## config.mk

```make
export PLATFORM = asap7
export DESIGN_NAME = sd_dat_serdes
export DESIGN_NICKNAME = d
export VERILOG_FILES = /design/src/rtl/sd_dat_pkg.sv /design/src/rtl/sd_crc16.sv /design/src/rtl/sd_dat_serdes.sv
export SDC_FILE = /design/constraint.sdc
export NUM_CORES = 1
export LEC_CHECK = 0
export ABC_AREA = 1
export BUFFER_PORTS_ARGS = -buffer_cell BUFx2_ASAP7_75t_R
export CAP_MARGIN = 25
export CORE_UTILIZATION = 60
export CORNER = TC
export DETAILED_ROUTE_END_ITERATION = 7
export PLACE_DENSITY = 0.81
export SLEW_MARGIN = 5
export SYNTH_ARGS = -nofsm -noshare
export SYNTH_HDL_FRONTEND = slang
export SYNTH_SLANG_ARGS = --single-unit
```

## constraint.sdc

```tcl
# times in ps, capacitances in fF
create_clock -name sd_clock -period 340 [get_ports sd_clock]
set_input_delay 85 -clock sd_clock [delete_from_list [all_inputs] [get_ports sd_clock]]
set_output_delay 85 -clock sd_clock [all_outputs]
set_load 1 [all_outputs]
```

## src/rtl/sd_dat_pkg.sv

```systemverilog
// sd_dat_pkg: shared definitions for the SD DAT0 serial engine.
//   tx_state_t / rx_state_t : state encodings of the TX and RX FSMs
//   START_BIT, END_BIT      : DAT0 line framing levels
//   CRC16_POLY              : CRC-16-CCITT polynomial x^16+x^12+x^5+1
//   CRC_OK_TOKEN            : CRC-status token meaning "data accepted"
package sd_dat_pkg;

    typedef enum logic [2:0] {
        TX_IDLE,
        TX_START,
        TX_DATA,
        TX_CRC,
        TX_END,
        TX_DONE,
        TX_HOLD
    } tx_state_t;

    typedef enum logic [2:0] {
        RX_IDLE,
        RX_DATA,
        RX_TOKEN,
        RX_CRC,
        RX_END,
        RX_DONE,
        RX_HOLD
    } rx_state_t;

    localparam logic        START_BIT    = 1'b0;
    localparam logic        END_BIT      = 1'b1;
    localparam logic [15:0] CRC16_POLY   = 16'h1021;
    localparam logic [2:0]  CRC_OK_TOKEN = 3'b010;

endpackage

```

## src/rtl/sd_crc16.sv

```systemverilog
// sd_crc16: bit-serial CRC-16 (x^16+x^12+x^5+1), initial value 0.
//   clk    : clock, rising edge
//   reset  : synchronous active-low reset
//   clear  : synchronous clear to 0 (priority over enable)
//   enable : consume bit_in this cycle
//   bit_in : serial data bit, MSB of the message first
//   crc    : current CRC register
module sd_crc16
    import sd_dat_pkg::*;
#(
    parameter int CRC_W = 16
) (
    input  logic             clk,
    input  logic             reset,
    input  logic             clear,
    input  logic             enable,
    input  logic             bit_in,
    output logic [CRC_W-1:0] crc
);

    logic feedback;

    assign feedback = crc[CRC_W-1] ^ bit_in;

    always_ff @(posedge clk) begin
        if (!reset || clear) begin
            crc <= '0;
        end else if (enable) begin
            crc <= {crc[CRC_W-2:0], 1'b0} ^ (feedback ? CRC_W'(CRC16_POLY) : '0);
        end
    end

endmodule

```

## src/rtl/sd_dat_serdes.sv

```systemverilog
// sd_dat_serdes: serial engine for the SD DAT0 line.
//   sd_clock, reset (sync, active-low), reset_wrapper (sync soft clear)
//   enable_pts_wrapper, load_send, data_in      : TX control and payload
//   dat_out, transmission_complete              : TX line and done pulse
//   enable_stp_wrapper, waiting_response, dat_in: RX control and line
//   reception_complete, dataRead, crc_status,
//   crc_status_ok, crc_error                    : RX done pulse and held results
// The internal tx_state / rx_state registers carry the FSM state for debug.
// Line handshake: every DAT0 bit lasts exactly one sd_clock cycle; the
// controller starts a TX block with a load_send level that must drop before
// the next block, and RX results are valid when reception_complete pulses
// and stay held until the next frame ends or a clear.
module sd_dat_serdes
    import sd_dat_pkg::*;
#(
    parameter int DATA_W  = 32,
    parameter int CRC_W   = 16,
    parameter int TOKEN_W = 3
) (
    input  logic               sd_clock,
    input  logic               reset,
    input  logic               reset_wrapper,
    input  logic               enable_pts_wrapper,
    input  logic               load_send,
    input  logic               enable_stp_wrapper,
    input  logic               waiting_response,
    input  logic [DATA_W-1:0]  data_in,
    input  logic               dat_in,
    output logic               dat_out,
    output logic               transmission_complete,
    output logic               reception_complete,
    output logic [DATA_W-1:0]  dataRead,
    output logic [TOKEN_W-1:0] crc_status,
    output logic               crc_status_ok,
    output logic               crc_error
);

    localparam int CNT_W  = 6;
    localparam int CRC_IW = $clog2(CRC_W);
    localparam logic [CNT_W-1:0] DATA_LAST  = CNT_W'(DATA_W - 1);
    localparam logic [CNT_W-1:0] FRAME_LAST = CNT_W'(DATA_W + CRC_W - 1);
    localparam logic [CNT_W-1:0] TOKEN_LAST = CNT_W'(TOKEN_W - 1);

    tx_state_t          tx_state;
    rx_state_t          rx_state;
    logic [CNT_W-1:0]   tx_cnt;
    logic [CNT_W-1:0]   rx_cnt;
    logic [DATA_W-1:0]  tx_shift;
    logic [DATA_W-1:0]  rx_shift;
    logic [CRC_W-1:0]   rx_crc_bits;
    logic [TOKEN_W-1:0] rx_tok;
    logic               rx_mode;
    logic [CRC_W-1:0]   tx_crc;
    logic [CRC_W-1:0]   rx_crc;
    logic [CRC_IW-1:0]  tx_crc_idx;
    logic               soft_clear;
    logic               tx_load;
    logic               rx_start;

    assign soft_clear = reset_wrapper;
    assign tx_load    = (tx_state == TX_IDLE) && enable_pts_wrapper && load_send;
    assign rx_start   = (rx_state == RX_IDLE) && enable_stp_wrapper && (dat_in == START_BIT);

    // The TX CRC register is frozen once TX_DATA ends, so it is read out by
    // index (count 32..47 maps to bit 15..0) instead of being shifted.
    assign tx_crc_idx = CRC_IW'(FRAME_LAST - tx_cnt);

    sd_crc16 #(.CRC_W(CRC_W)) u_tx_crc (
        .clk    (sd_clock),
        .reset  (reset),
        .clear  (soft_clear || tx_load),
        .enable (tx_state == TX_DATA),
        .bit_in (tx_shift[DATA_W-1]),
        .crc    (tx_crc)
    );

    sd_crc16 #(.CRC_W(CRC_W)) u_rx_crc (
        .clk    (sd_clock),
        .reset  (reset),
        .clear  (soft_clear || rx_start),
        .enable (rx_state == RX_DATA),
        .bit_in (dat_in),
        .crc    (rx_crc)
    );

    // TX FSM
    always_ff @(posedge sd_clock) begin
        if (!reset || soft_clear || !enable_pts_wrapper) begin
            tx_state              <= TX_IDLE;
            tx_cnt                <= '0;
            dat_out               <= 1'b1;
            transmission_complete <= 1'b0;
            if (!reset || soft_clear) begin
                tx_shift <= '0;
            end
        end else begin
            transmission_complete <= 1'b0;
            case (tx_state)
                TX_IDLE: begin
                    dat_out <= 1'b1;
                    if (load_send) begin
                        tx_shift <= data_in;
                        tx_state <= TX_START;
                    end
                end
                TX_START: begin
                    dat_out  <= START_BIT;
                    tx_cnt   <= '0;
                    tx_state <= TX_DATA;
                end
                TX_DATA: begin
                    dat_out  <= tx_shift[DATA_W-1];
                    tx_shift <= {tx_shift[DATA_W-2:0], 1'b0};
                    tx_cnt   <= tx_cnt + 1'b1;
                    if (tx_cnt == DATA_LAST) tx_state <= TX_CRC;
                end
                TX_CRC: begin
                    dat_out <= tx_crc[tx_crc_idx];
                    tx_cnt  <= tx_cnt + 1'b1;
                    if (tx_cnt == FRAME_LAST) tx_state <= TX_END;
                end
                TX_END: begin
                    dat_out  <= END_BIT;
                    tx_state <= TX_DONE;
                end
                TX_DONE: begin
                    transmission_complete <= 1'b1;
                    tx_state              <= TX_HOLD;
                end
                TX_HOLD: begin
                    // Block retrigger while the controller still holds load_send.
                    if (!load_send) tx_state <= TX_IDLE;
                end
                default: tx_state <= TX_IDLE;
            endcase
        end
    end

    // RX FSM
    always_ff @(posedge sd_clock) begin
        if (!reset || soft_clear) begin
            rx_state           <= RX_IDLE;
            rx_cnt             <= '0;
            rx_mode            <= 1'b0;
            rx_shift           <= '0;
            rx_crc_bits        <= '0;
            rx_tok             <= '0;
            reception_complete <= 1'b0;
            dataRead           <= '0;
            crc_status         <= '0;
            crc_status_ok      <= 1'b0;
            crc_error          <= 1'b0;
        end else if (!enable_stp_wrapper && rx_state != RX_IDLE) begin
            // Abort: held results stay untouched.
            rx_state           <= RX_IDLE;
            reception_complete <= 1'b0;
        end else begin
            reception_complete <= 1'b0;
            case (rx_state)
                RX_IDLE: begin
                    if (rx_start) begin
                        rx_mode  <= waiting_response;
                        rx_cnt   <= '0;
                        rx_state <= waiting_response ? RX_TOKEN : RX_DATA;
                    end
                end
                RX_DATA: begin
                    rx_shift <= {rx_shift[DATA_W-2:0], dat_in};
                    rx_cnt   <= rx_cnt + 1'b1;
                    if (rx_cnt == DATA_LAST) rx_state <= RX_CRC;
                end
                RX_CRC: begin
                    rx_crc_bits <= {rx_crc_bits[CRC_W-2:0], dat_in};
                    rx_cnt      <= rx_cnt + 1'b1;
                    if (rx_cnt == FRAME_LAST) rx_state <= RX_END;
                end
                RX_TOKEN: begin
                    rx_tok <= {rx_tok[TOKEN_W-2:0], dat_in};
                    rx_cnt <= rx_cnt + 1'b1;
                    if (rx_cnt == TOKEN_LAST) rx_state <= RX_END;
                end
                RX_END: begin
                    if (rx_mode) begin
                        crc_status    <= rx_tok;
                        crc_status_ok <= (rx_tok == TOKEN_W'(CRC_OK_TOKEN)) && (dat_in == END_BIT);
                    end else begin
                        dataRead  <= rx_shift;
                        crc_error <= (rx_crc_bits != rx_crc) || (dat_in != END_BIT);
                    end
                    rx_state <= RX_DONE;
                end
                RX_DONE: begin
                    reception_complete <= 1'b1;
                    rx_state           <= RX_HOLD;
                end
                RX_HOLD: begin
                    rx_state <= RX_HOLD;
                end
                default: rx_state <= RX_IDLE;
            endcase
        end
    end

endmodule

```

======== Word level (Yosys, flattened, before mapping) ========
Index checks and enable logic that the tools add are counted.
word-level totals
  bits in registers ....................... 174
  output and inout port bits .............. 40
  logic and storage cells ................. 121
cells by class
  add/sub/neg operators ................... 3
  order comparisons ....................... 1
  equality and inequality tests ........... 29
  mux-type cells .......................... 25
  bitwise operators ....................... 7
  reductions and logical operators ........ 38
operators with widths
  cell                                           number
  2-to-1 mux 32 bit                              3
  one-hot mux 32 bit (2 select lines)            1
  bitwise XOR 16 bit                             2
  2-to-1 mux 13 bit                              2
  2-to-1 mux 3 bit                               8
  one-hot mux 6 bit (2 select lines)             2
  one-hot mux 3 bit (7 select lines)             1
  == test 3 bit, second input constant           6
  inequality test 2 bit, second input constant   9
  one-hot mux 3 bit (6 select lines)             1
  inequality test 16 bit                         1
  == test 3 x 2 -> 1 bit, second input constant  5
  AND reduction 3 bit                            5
  adder 6 x 1 -> 6 bit, second input constant    2
  == test 6 x 5 -> 1 bit, second input constant  2
  == test 6 bit, second input constant           2
  AND reduction 4 bit                            2
  OR reduction 2 bit                             4
  logical OR 1 bit                               7
  == test 3 x 1 -> 1 bit, second input constant  2
  == test 6 x 2 -> 1 bit, second input constant  1
  logical AND 1 bit                              6
  zero test 3 bit                                2
  2-to-1 mux 6 bit                               1
  15 further kinds                               26

======== Depth between registers and ports, before layout ========
Gate-level depths: netlist of run 1.
  word-level depth ........................ 5
  mapped depth ............................ 9
  mapped depth without buffers ............ 8

======== By module ========
A second synthesis of run 1 with hierarchy kept.
second synthesis, totals
  cells, all modules ...................... 960
  area total of the unflattened synthesis .. 121.524 sq um
by module, submodules not included
  module         instances  cells each  area each (sq um)  seq. area each (sq um)
  sd_dat_serdes  1          790         100.121            41.407
  sd_crc16       2          85          10.702             4.666

======== Worst setup path before layout of run 1 ========
No wires, ideal clock.
  path type ............................... register -> register
  start point ............................. register rx_state[1]
  end point ............................... register rx_state[2]
  library setup time ...................... 18.8 ps
  arrival ................................. 247.3 ps
  slack ................................... 73.9 ps
  cell stages (with the launch flop) ...... 8
  path buffers ............................ 0
  clock period less this slack ............ 266.1 ps
  cell sequence ........................... DFFHQNx1 > NAND2x2 > NOR2x1 > AND2x2 > AO21x1 > NOR2x1 > AND2x2 > AND3x4
on the way
  word-level cells in the longest chain between the ends .. 5
RTL lines
  what                                    line                                       RTL
  start, declared                         sd_dat_serdes.sv:45                        rx_state_t rx_state;
  start signal, assigned                  sd_dat_serdes.sv:164                       rx_state <= waiting_response ? RX_TOKEN : RX_DATA;
  zero test 3 bit                         sd_dat_serdes.sv:62, sd_dat_serdes.sv:159
  logical AND 1 bit (2 in series)         sd_dat_serdes.sv:62                        assign rx_start = (rx_state == RX_IDLE) && enable_stp_wrapper && (dat_in == START_BIT);
  inequality test 2 bit (no source line)  -
  AND reduction 4 bit (no source line)    -
Several ways; a longest one is shown, not always the timed one.
A chain may end at the register's enable or synchronous reset.

======== Worst setup path after layout of run 1 ========
  start point ............................. register rx_state[0]
  end point ............................... register rx_shift[30]
on the way
  word-level cells in the longest chain between the ends .. 4
RTL lines
  what                                    line                  RTL
  nonzero test 3 bit                      sd_dat_serdes.sv:153  end else if (!enable_stp_wrapper && rx_state != RX_IDLE) begin
  logical AND 1 bit                       sd_dat_serdes.sv:153
  inverter 1 bit (no source line)         -
  AND reduction 2 bit (no source line) *  -
  end signal, assigned                    sd_dat_serdes.sv:168  rx_shift <= {rx_shift[DATA_W-2:0], dat_in};
  end, declared                           sd_dat_serdes.sv:49   logic [DATA_W-1:0] rx_shift;
Every way passes the cells marked *; elsewhere a longest branch is shown, timed or not.

==> impl_results.md, run 1 <==
- Hold crit path type: in2reg
- Avg Synthesized Cell Area: 0.127 um^2
- Clock Tree Root: BUFx4
- Fin. Hold Viols: 0
- Post-route ant nets: 0
- M3 WL: 929 um
- Final Cell Area: 135 um^2
- Main synth FF type: DFFHQNx1
- CTS tree: done
- Worst-path fanout max: 18
- Synth area leader: DFFHQNx1
- Placed inst area: 128 um^2
- FF+latch count, synth: 174
- Num rows: 52
- DR vias: 7906
- Mapped Cells: 966
- Hold slack: 33.5 ps
- Largest cells by area after synthesis: DFFHQNx1 (41%), OA21x2 (14%), AO21x1 (6.6%)
- Avg WL per Cell: 1.76 um
- Crit path required time: 412 ps
- Die width: 16.3 um
- Slew Viols, Final: 0
- ANT cells: 0
- Clock sink count: 174
- FFs w/ async S/R, synth: 0
- Setup Crit Path Kind: reg2reg
- Largest net degree at the start of global routing: 79
- Share of layout cells above drive strength 1: 0.371
- IO Port Bufs: 79
- PostCTS Resize Cnt: 0
- Slew headroom: 0.672
- Overflow after GRT: 0
- Leak: 135 nW
- Max-Cap Viols: 0
- Die area: 265 um^2
- Clock skew: 5.74 ps
- H-tree Lvls: 4
- VDD IR max: 4.15 mV
- Power Density: 9450 nW/um^2
- Fin crit period: 301 ps
- Vias per std cell: 6.89
- TritonCTS buffer count: 17
- Clk buf depth: 2
- Unrepaired setup endpoints after global routing: false
- Most frequent cell after synthesis: DFFHQNx1
- Total I/O pin count: 80
- Share of the synthesized area in the top cell type: 0.414
- Vias in the first global route: 7245
- Cts hold-fix bufs: 0
- Setup TNS: 0 ps
- Arr. time, crit path: 373 ps
- DRC Markers: 0
- Post-DP HPWL: 1380 um
- FMAX: 3.32 GHz
- Register area share after synthesis: 0.414
- Synth Cell Area: 122 um^2
- Area growth syn-to-layout: 10.6%
- Outcome: finished, final reports clean
- Drt pass-1 iters: 3
- Period Utilization, post-route: 0.885
- GR Util All Layers: 0.0945
- M4 routed WL: 158 um
- Final Routed Wirelength: 2010 um
- Finish-stage setup viols: 0
- Clock slew at reported path FFs: 18 ps
- First-pass GRT wire length: 3340 um
- R2r setup slk: 39 ps
- Core Footprint: 200 um^2
- Crit end category: register
- Cell variety after synth: 39
- Slew @ Worst Pin: 105 ps
- Commonest cells in the netlist: DFFHQNx1 (174), OA21x2 (164), INVx1 (160)
- Mapped Nets: 1006
- Length of routed wiring on M2: 860 um
- DRT iter0 DRCs: 259
- Final Wtd Congestion: 0.573
- Die H: 16.3 um
- Latest clock arrival within the worst-skew pair: 85 ps
- Initial Util: 0.612
- Syn. warnings: 1
- Postcts setup bufs: 0
- Max Used Layer: M5
- CP startpoint kind: register
- Nets@finish: 1070
[placed cells by master (no fill, tap or decap), drive strengths merged, types with 17 or more instances in the layout]
master  instances
NAND2          50
AND3           17
AOI21          54
INV           175
OAI21          22
AO21          103
NOR2           58
DFFHQN        174
AND2           40
OA21          164
BUF           119
[worst max-delay path: stages, from the launching register on]
cell      delay, ps
DFFHQNx1         68
INVx2            24
AND3x1           55
NAND2x2          41
INVx1            25
BUFx3            36
OA21x2           29
[layer usage]
layer | track usage | vias up
M1 | - | 3266
M6 | 0 | 0
M4 | 0.0223 | 62
M2 | 0.241 | 4244
M5 | 0.0297 | 0
M3 | 0.171 | 334
M7 | 0 | -
[cell type report]
class,instances,area (um^2)
multi-input combinational,569,58.9
fill,1024,64.7
sequential,174,50.7
clock buffer,21,4.56
timing repair buffer,98,8.00
inverter,170,7.74
clock inverter,11,2.49
tap,104,3.03
[state kept, by name, indices dropped and copies added, names as in the netlist, 6 cells and up]
name and count:
rx_crc_bits 16, dataRead 32, u_rx_crc.crc 16, tx_cnt 6, tx_shift 32, rx_cnt 6
u_tx_crc.crc 16, rx_shift 32
[stage by stage]
stage	total power, mW	util	setup WS (ps)	std cells
final	1.28	0.677	39.1	1147
after global routing	1.31	0.677	29.1	1147
after CTS	1.29	0.677	41.4	1147
after detailed placement	0.738	0.642	39.7	1115
after global placement	0.738	0.642	40.2	1115
after floorplan	0.727	-	73.9	966
[power by group]
group / switching [mW] / total [mW] / internal (mW)
Combinational: 0.0518 / 0.0937 / 0.0418
Sequential: 0.00598 / 0.623 / 0.617
Clock: 0.259 / 0.564 / 0.305
[cell families after synthesis]
family,Yosys count,share of synthesized area
compound gates,372,0.319
buf+inv,223,0.105
simple gates,186,0.148
flops,174,0.414
xor+xnor,11,0.0144
[path summary, 6_finish.rpt]
kind / from / depth (start not counted) / endpoint
worst max-delay path: rx_state[0] / 6 / rx_shift[30]
worst min register to register: rx_shift[30] / 1 / rx_shift[31]
worst max register to register: rx_state[0] / 6 / rx_shift[30]
worst min-delay path: waiting_response / 2 / rx_mode
(Power assumes the default switching activity.)
==> run 2, diff against run 1 <==
Settings changed: ABC_AREA 1 to 0.
==> run 2 against run 1 <==
Critical path depth fell by 1. Largest power group unchanged. Wire length fell by 3.1%. Worst hold slack improved by 0.45 ps. Synthesized area fell by 4.7%. Critical path type unchanged. Sequential share of layout area rose by 1.8 points. Synthesized cell count fell by 6.7%.
==> impl_results.md, run 2 <==
- Outcome: finished, final reports clean
- FFs w/ async S/R, synth: 0
- Cts hold-fix bufs: 0
- Largest net degree at the start of global routing: 80
- GR Util All Layers: 0.0954
- Total power: 1.26 mW
- Num rows: 51
- VDD IR max: 4.52 mV
- Placed inst area: 122 um^2
- Psw: 0.311 mW
- Drt pass-1 iters: 4
- Clock Tree Root: BUFx4
- Finish-stage setup viols: 0
- Share of layout cells above drive strength 1: 0.365
- DRT iter0 DRCs: 259
- CP cell instances: INVx2 > OR3x1 > BUFx10 > OA21x2 > OAI22x1
- Core Footprint: 191 um^2
- Clock sink count: 174
- FF+latch count, synth: 174
- Arr. time, crit path: 380 ps
- Largest cells by area after synthesis: DFFHQNx1 (43%), OA211x2 (13%), NAND2x1 (8.0%)
- Final Cell Area: 129 um^2
- Vias in the first global route: 7270
- CP peak stage delay: 89 ps
- Power share of the sequential group: 0.488
- Period Utilization, post-route: 0.925
- Postcts setup bufs: 0
- Avg WL per Cell: 1.83 um
- Main synth FF type: DFFHQNx1
- DR vias: 7894
- ANT cells: 0
- FMAX: 3.18 GHz
- Comb power frac: 0.056
- Hold crit path type: in2reg
- Register area share after synthesis: 0.435
- Overflow after GRT: 0
- Leak: 127 nW
- R2r setup slk: 26 ps
- Internal power: 0.947 mW
- Fin crit period: 314 ps
- Die width: 15.9 um
- Setup TNS: 0 ps
- Net Sw Frac: 0.247
- Area growth syn-to-layout: 10.7%
- Slew Viols, Final: 0
- Fillers: 951
- Latest clock arrival within the worst-skew pair: 86 ps
- Most frequent cell after synthesis: DFFHQNx1
- CP startpoint kind: register
- Nets@finish: 989
- Final Wtd Congestion: 0.557
- Clock slew at reported path FFs: 18 ps
- Power share of the clock group: 0.456
- Post-DP HPWL: 1280 um
- Total I/O pin count: 80
- Commonest cells in the netlist: DFFHQNx1 (174), OA211x2 (134), INVx1 (131)
- Hold slack: 33.9 ps
- Vias per std cell: 7.42
- Clk buf depth: 2
- Mapped Nets: 941
- Share of the synthesized area in the top cell type: 0.435
- Final Routed Wirelength: 1950 um
- Synth Cell Area: 117 um^2
- TritonCTS buffer count: 17
- Syn. warnings: 1
- Setup Crit Path Kind: reg2reg
- Die H: 15.9 um
- Synth area leader: DFFHQNx1
- Fin. Hold Viols: 0
- Power Density: 9750 nW/um^2
- FF-to-FF End: tx_shift[23]
- Mapped Cells: 901
- Crit path required time: 406 ps
- Avg Synthesized Cell Area: 0.129 um^2
- Setup crit end: tx_shift[23]
- Top flop regs: dataRead: 32 flops, rx_shift: 32 flops, tx_shift: 32 flops
- Cell variety after synth: 30
- CTS tree: done
- Worst-path fanout max: 79
- Slew @ Worst Pin: 151 ps
- Max-Cap Viols: 0
- Most frequent cells in the layout: DFFHQNx1 (174), OA211x2 (134), INVx1 (131)
- Initial Util: 0.610
- CP max stage cell: DFFHQNx1
- Worst flop-to-flop path startpoint: tx_state[0]
- Unrepaired setup endpoints after global routing: false
- H-tree Lvls: 4
- Critical path startpoint: tx_state[0]
- IO Port Bufs: 79
- FF-to-FF path depth: 5
- Die area: 254 um^2
- DRC Markers: 0
- Post-route ant nets: 0
- Clock skew: 5.82 ps
- PostCTS Resize Cnt: 0
- Slew headroom: 0.528
- First-pass GRT wire length: 3240 um
- Most common cell after layout, fill and taps aside: DFFHQNx1
- Crit end category: register
## run 2: changes by cell type after synthesis, moves of 42 or more
cell,change
AO21x1,-43
OA211x2,+124
NOR2x1,-42
OA21x2,-119
OR3x1,+42
NAND2x1,+61
AOI21x1,-50
## run 2: final cells by class
type	count	area [um^2]	area share
multi-input cells	520	54.4	0.421
flip-flops and latches	174	50.7	0.393
repair buffers	101	8.09	0.0626
inverters	135	5.96	0.0462
clock buffers	20	4.45	0.0344
well taps	102	2.97	0.0230
clock inverters	12	2.55	0.0198
## run 2: how the worst min path moves through the flow
stage	from	to	slack [ps]	cells past startpoint
6_report	data_in[0]	tx_shift[0]	34	3
5_1_grt	data_in[0]	tx_shift[0]	29	3
4_1_cts	data_in[0]	tx_shift[0]	32	3
3_5_place_dp	tx_shift[3]	tx_shift[3]	52	1
3_3_place_gp	tx_shift[15]	tx_shift[15]	51	1
2_1_floorplan	tx_shift[10]	tx_shift[10]	50	1
## run 2: cell families (layout without fill, tap and decap cells)
kind of cell	Yosys count	after routing	share of synthesized area
AOI/OAI and AO/OA	278	278	0.271
DFF	174	174	0.435
xor gates and xnor gates	16	16	0.0220
and+or+nand+nor	226	226	0.174
buffers and inverters	207	268	0.0986
## run 2: power groups by stage
| stage | sequential, mW | combinational (mW) | clock (mW) |
|---|---|---|---|
| floorplan | 0.636 | 0.0581 | 0 |
| global placement | 0.637 | 0.0694 | 0 |
| detailed placement | 0.637 | 0.0698 | 0 |
| CTS | 0.615 | 0.0701 | 0.579 |
| global route | 0.614 | 0.0735 | 0.594 |
| finish | 0.614 | 0.0702 | 0.574 |
## run 2: layer usage
metal | wire length, um | up-vias | GRT usage | part of all wire
M1 | - | 3192 | - | -
M2 | 794 | 4255 | 0.229 | 0.41
M3 | 939 | 392 | 0.183 | 0.48
M4 | 167 | 55 | 0.0271 | 0.086
M5 | 50 | 0 | 0.0280 | 0.026
M6 | 0 | 0 | 0 | 0
M7 | 0 | - | 0 | 0
## run 2: per-stage QoR
stage                     setup slack (ps)  utilization  cells
after CTS                             39.4        0.676   1064
final                                 25.6        0.676   1064
after detailed placement              46.5        0.639   1032
after global placement                51.8        0.639   1032
after global routing                  14.1        0.676   1064
after floorplan                       68.8            -    901
## run 2: critical path, delay by kind of cell, from the launching register on
family                 cells  cell delay, ps
DFF                        1              89
AOI/OAI and AO/OA          2              65
buffers and inverters      2              62
and+or+nand+nor            1              37
==> run 3, diff against run 2 <==
Settings changed: CORE_ASPECT_RATIO set to 0.5.
==> run 3 against run 2 <==
Worst hold slack worse by 3.5 ps. Sequential cell count stayed put. Cell area decreased by 0.80%. Setup slack gained 3.1 ps. First-iteration DRC count is 1.9% lower. Via count up 0.68%. Global-route usage is 0.056 points lower. Final cell count down 2.5%. Die area is 1.3% higher. Largest power group unchanged. Non-clock buffer count is 4 higher. Critical path type unchanged. Sequential power about the same.
==> impl_results.md, run 3 (synthesized netlist as in run 2, its figures left out) <==
- Outcome: finished, final reports clean
- Critical path startpoint: tx_state[0]
- Leak: 126 nW
- Power Density: 9640 nW/um^2
- GR Util All Layers: 0.0948
- Clock Tree Root: BUFx4
- Area growth syn-to-layout: 9.85%
- Worst-path fanout max: 79
- Clk buf depth: 2
- Core Footprint: 191 um^2
- Most common cell after layout, fill and taps aside: DFFHQNx1
- ANT cells: 0
- Final Wtd Congestion: 0.559
- Clock slew at reported path FFs: 17 ps
- Clock sink count: 174
- H-tree Lvls: 4
- CP startpoint kind: register
- Slew Viols, Final: 0
- Fillers: 948
- Arr. time, crit path: 379 ps
- First-pass GRT wire length: 3260 um
- Post-route ant nets: 0
- Die H: 11.9 um
- Finish-stage setup viols: 0
- DRC Markers: 0
- Unrepaired setup endpoints after global routing: false
- Avg WL per Cell: 1.88 um
- Overflow after GRT: 0
- VDD IR max: 3.53 mV
- Largest net degree at the start of global routing: 80
- Drt pass-1 iters: 4
- Postcts setup bufs: 0
- Crit end category: register
- Fin. Hold Viols: 0
- Cell total after placement: 1006
- Setup Crit Path Kind: reg2reg
- CTS tree: done
- Setup crit end: tx_shift[4]
- R2r setup slk: 29 ps
- Vias per std cell: 7.66
- Max-Cap Viols: 0
- Worst flop-to-flop path startpoint: tx_state[0]
- Crit path required time: 408 ps
- Slew headroom: 0.502
- Die width: 21.7 um
- Final Routed Wirelength: 1950 um
- DR vias: 7948
- Nets@finish: 993
- PostCTS Resize Cnt: 0
- Most frequent cells in the layout: DFFHQNx1 (174), OA211x2 (134), INVx1 (131)
- Top flop regs: dataRead: 32 flops, rx_shift: 32 flops, tx_shift: 32 flops
- Non-Filler Instances: 1037
- Die area: 258 um^2
- Clock skew: 6.31 ps
- Num rows: 36
- Setup TNS: 0 ps
- Cts hold-fix bufs: 0
- Total I/O pin count: 80
- Share of layout cells above drive strength 1: 0.367
- FMAX: 3.21 GHz
- Latest clock arrival within the worst-skew pair: 87 ps
- Period Utilization, post-route: 0.916
- Initial Util: 0.611
- Vias in the first global route: 7493
- IO Port Bufs: 79
- DRT iter0 DRCs: 254
- Post-DP HPWL: 1280 um
- FF-to-FF path depth: 5
- Fin crit period: 311 ps
- Hold crit path type: in2reg
- TritonCTS buffer count: 17
- Slew @ Worst Pin: 159 ps
- FF-to-FF End: tx_shift[4]
## run 3: changes by cell type in the layout (fill, tap and decap cells not counted), sizes merged
| cell | delta |
|---|---|
| BUF | +3 |
## run 3: worst min-delay path by stage
| stage | from | to | depth (start not counted) |
|---|---|---|---|
| after floorplan | tx_shift[10] | tx_shift[10] | 1 |
| after global placement | tx_shift[27] | tx_shift[27] | 1 |
| after detailed placement | tx_shift[5] | tx_shift[5] | 1 |
| after CTS | reset | rx_cnt[4] | 3 |
| after global routing | reset | rx_cnt[4] | 3 |
| final | reset | rx_cnt[4] | 3 |
## run 3: critical path, cell delays in order (launching register included)
cell and delay (ps):
DFFHQNx1 88, INVx2 29, OR3x1 37, BUFx6f 38, OA21x2 50, OAI22x1 15
## run 3: through the flow
step                      setup slack, ps   util  hold WS, ps  power (mW)  cell area, um^2
final                                28.7  0.671         30.4        1.24              128
after detailed placement             45.1  0.636         51.8       0.708              121
after global routing                 31.5  0.671         27.1        1.26              128
after floorplan                      68.8      -         50.4       0.695              117
after CTS                            45.6  0.671         28.0        1.24              128
after global placement               49.7  0.636         51.3       0.707              121
## run 3: metal layers
| layer | track usage | wire (um) |
|---|---|---|
| M2 | 0.215 | 774 |
| M3 | 0.189 | 931 |
| M4 | 0.0303 | 184 |
| M5 | 0.0292 | 61 |
| M6 | 0 | 0 |
| M7 | 0 | 0 |
## run 3: layout make-up
class / count / area (um^2) / share of cell area
multi-input cells: 520 / 54.4 / 0.425
repair buffers: 105 / 8.27 / 0.0645
flip-flops and latches: 174 / 50.7 / 0.396
inverters: 135 / 5.96 / 0.0465
clock buffers: 19 / 4.24 / 0.0331
well taps: 72 / 2.10 / 0.0164
clock inverters: 12 / 2.42 / 0.0189
## run 3: power by group
part	total, mW	internal (mW)	leakage, nW	switching (mW)
registers	0.614	0.611	38.1	0.00302
clock network	0.550	0.289	8.20	0.261
logic	0.0712	0.0322	80.2	0.0389
total	1.24	0.932	126	0.303
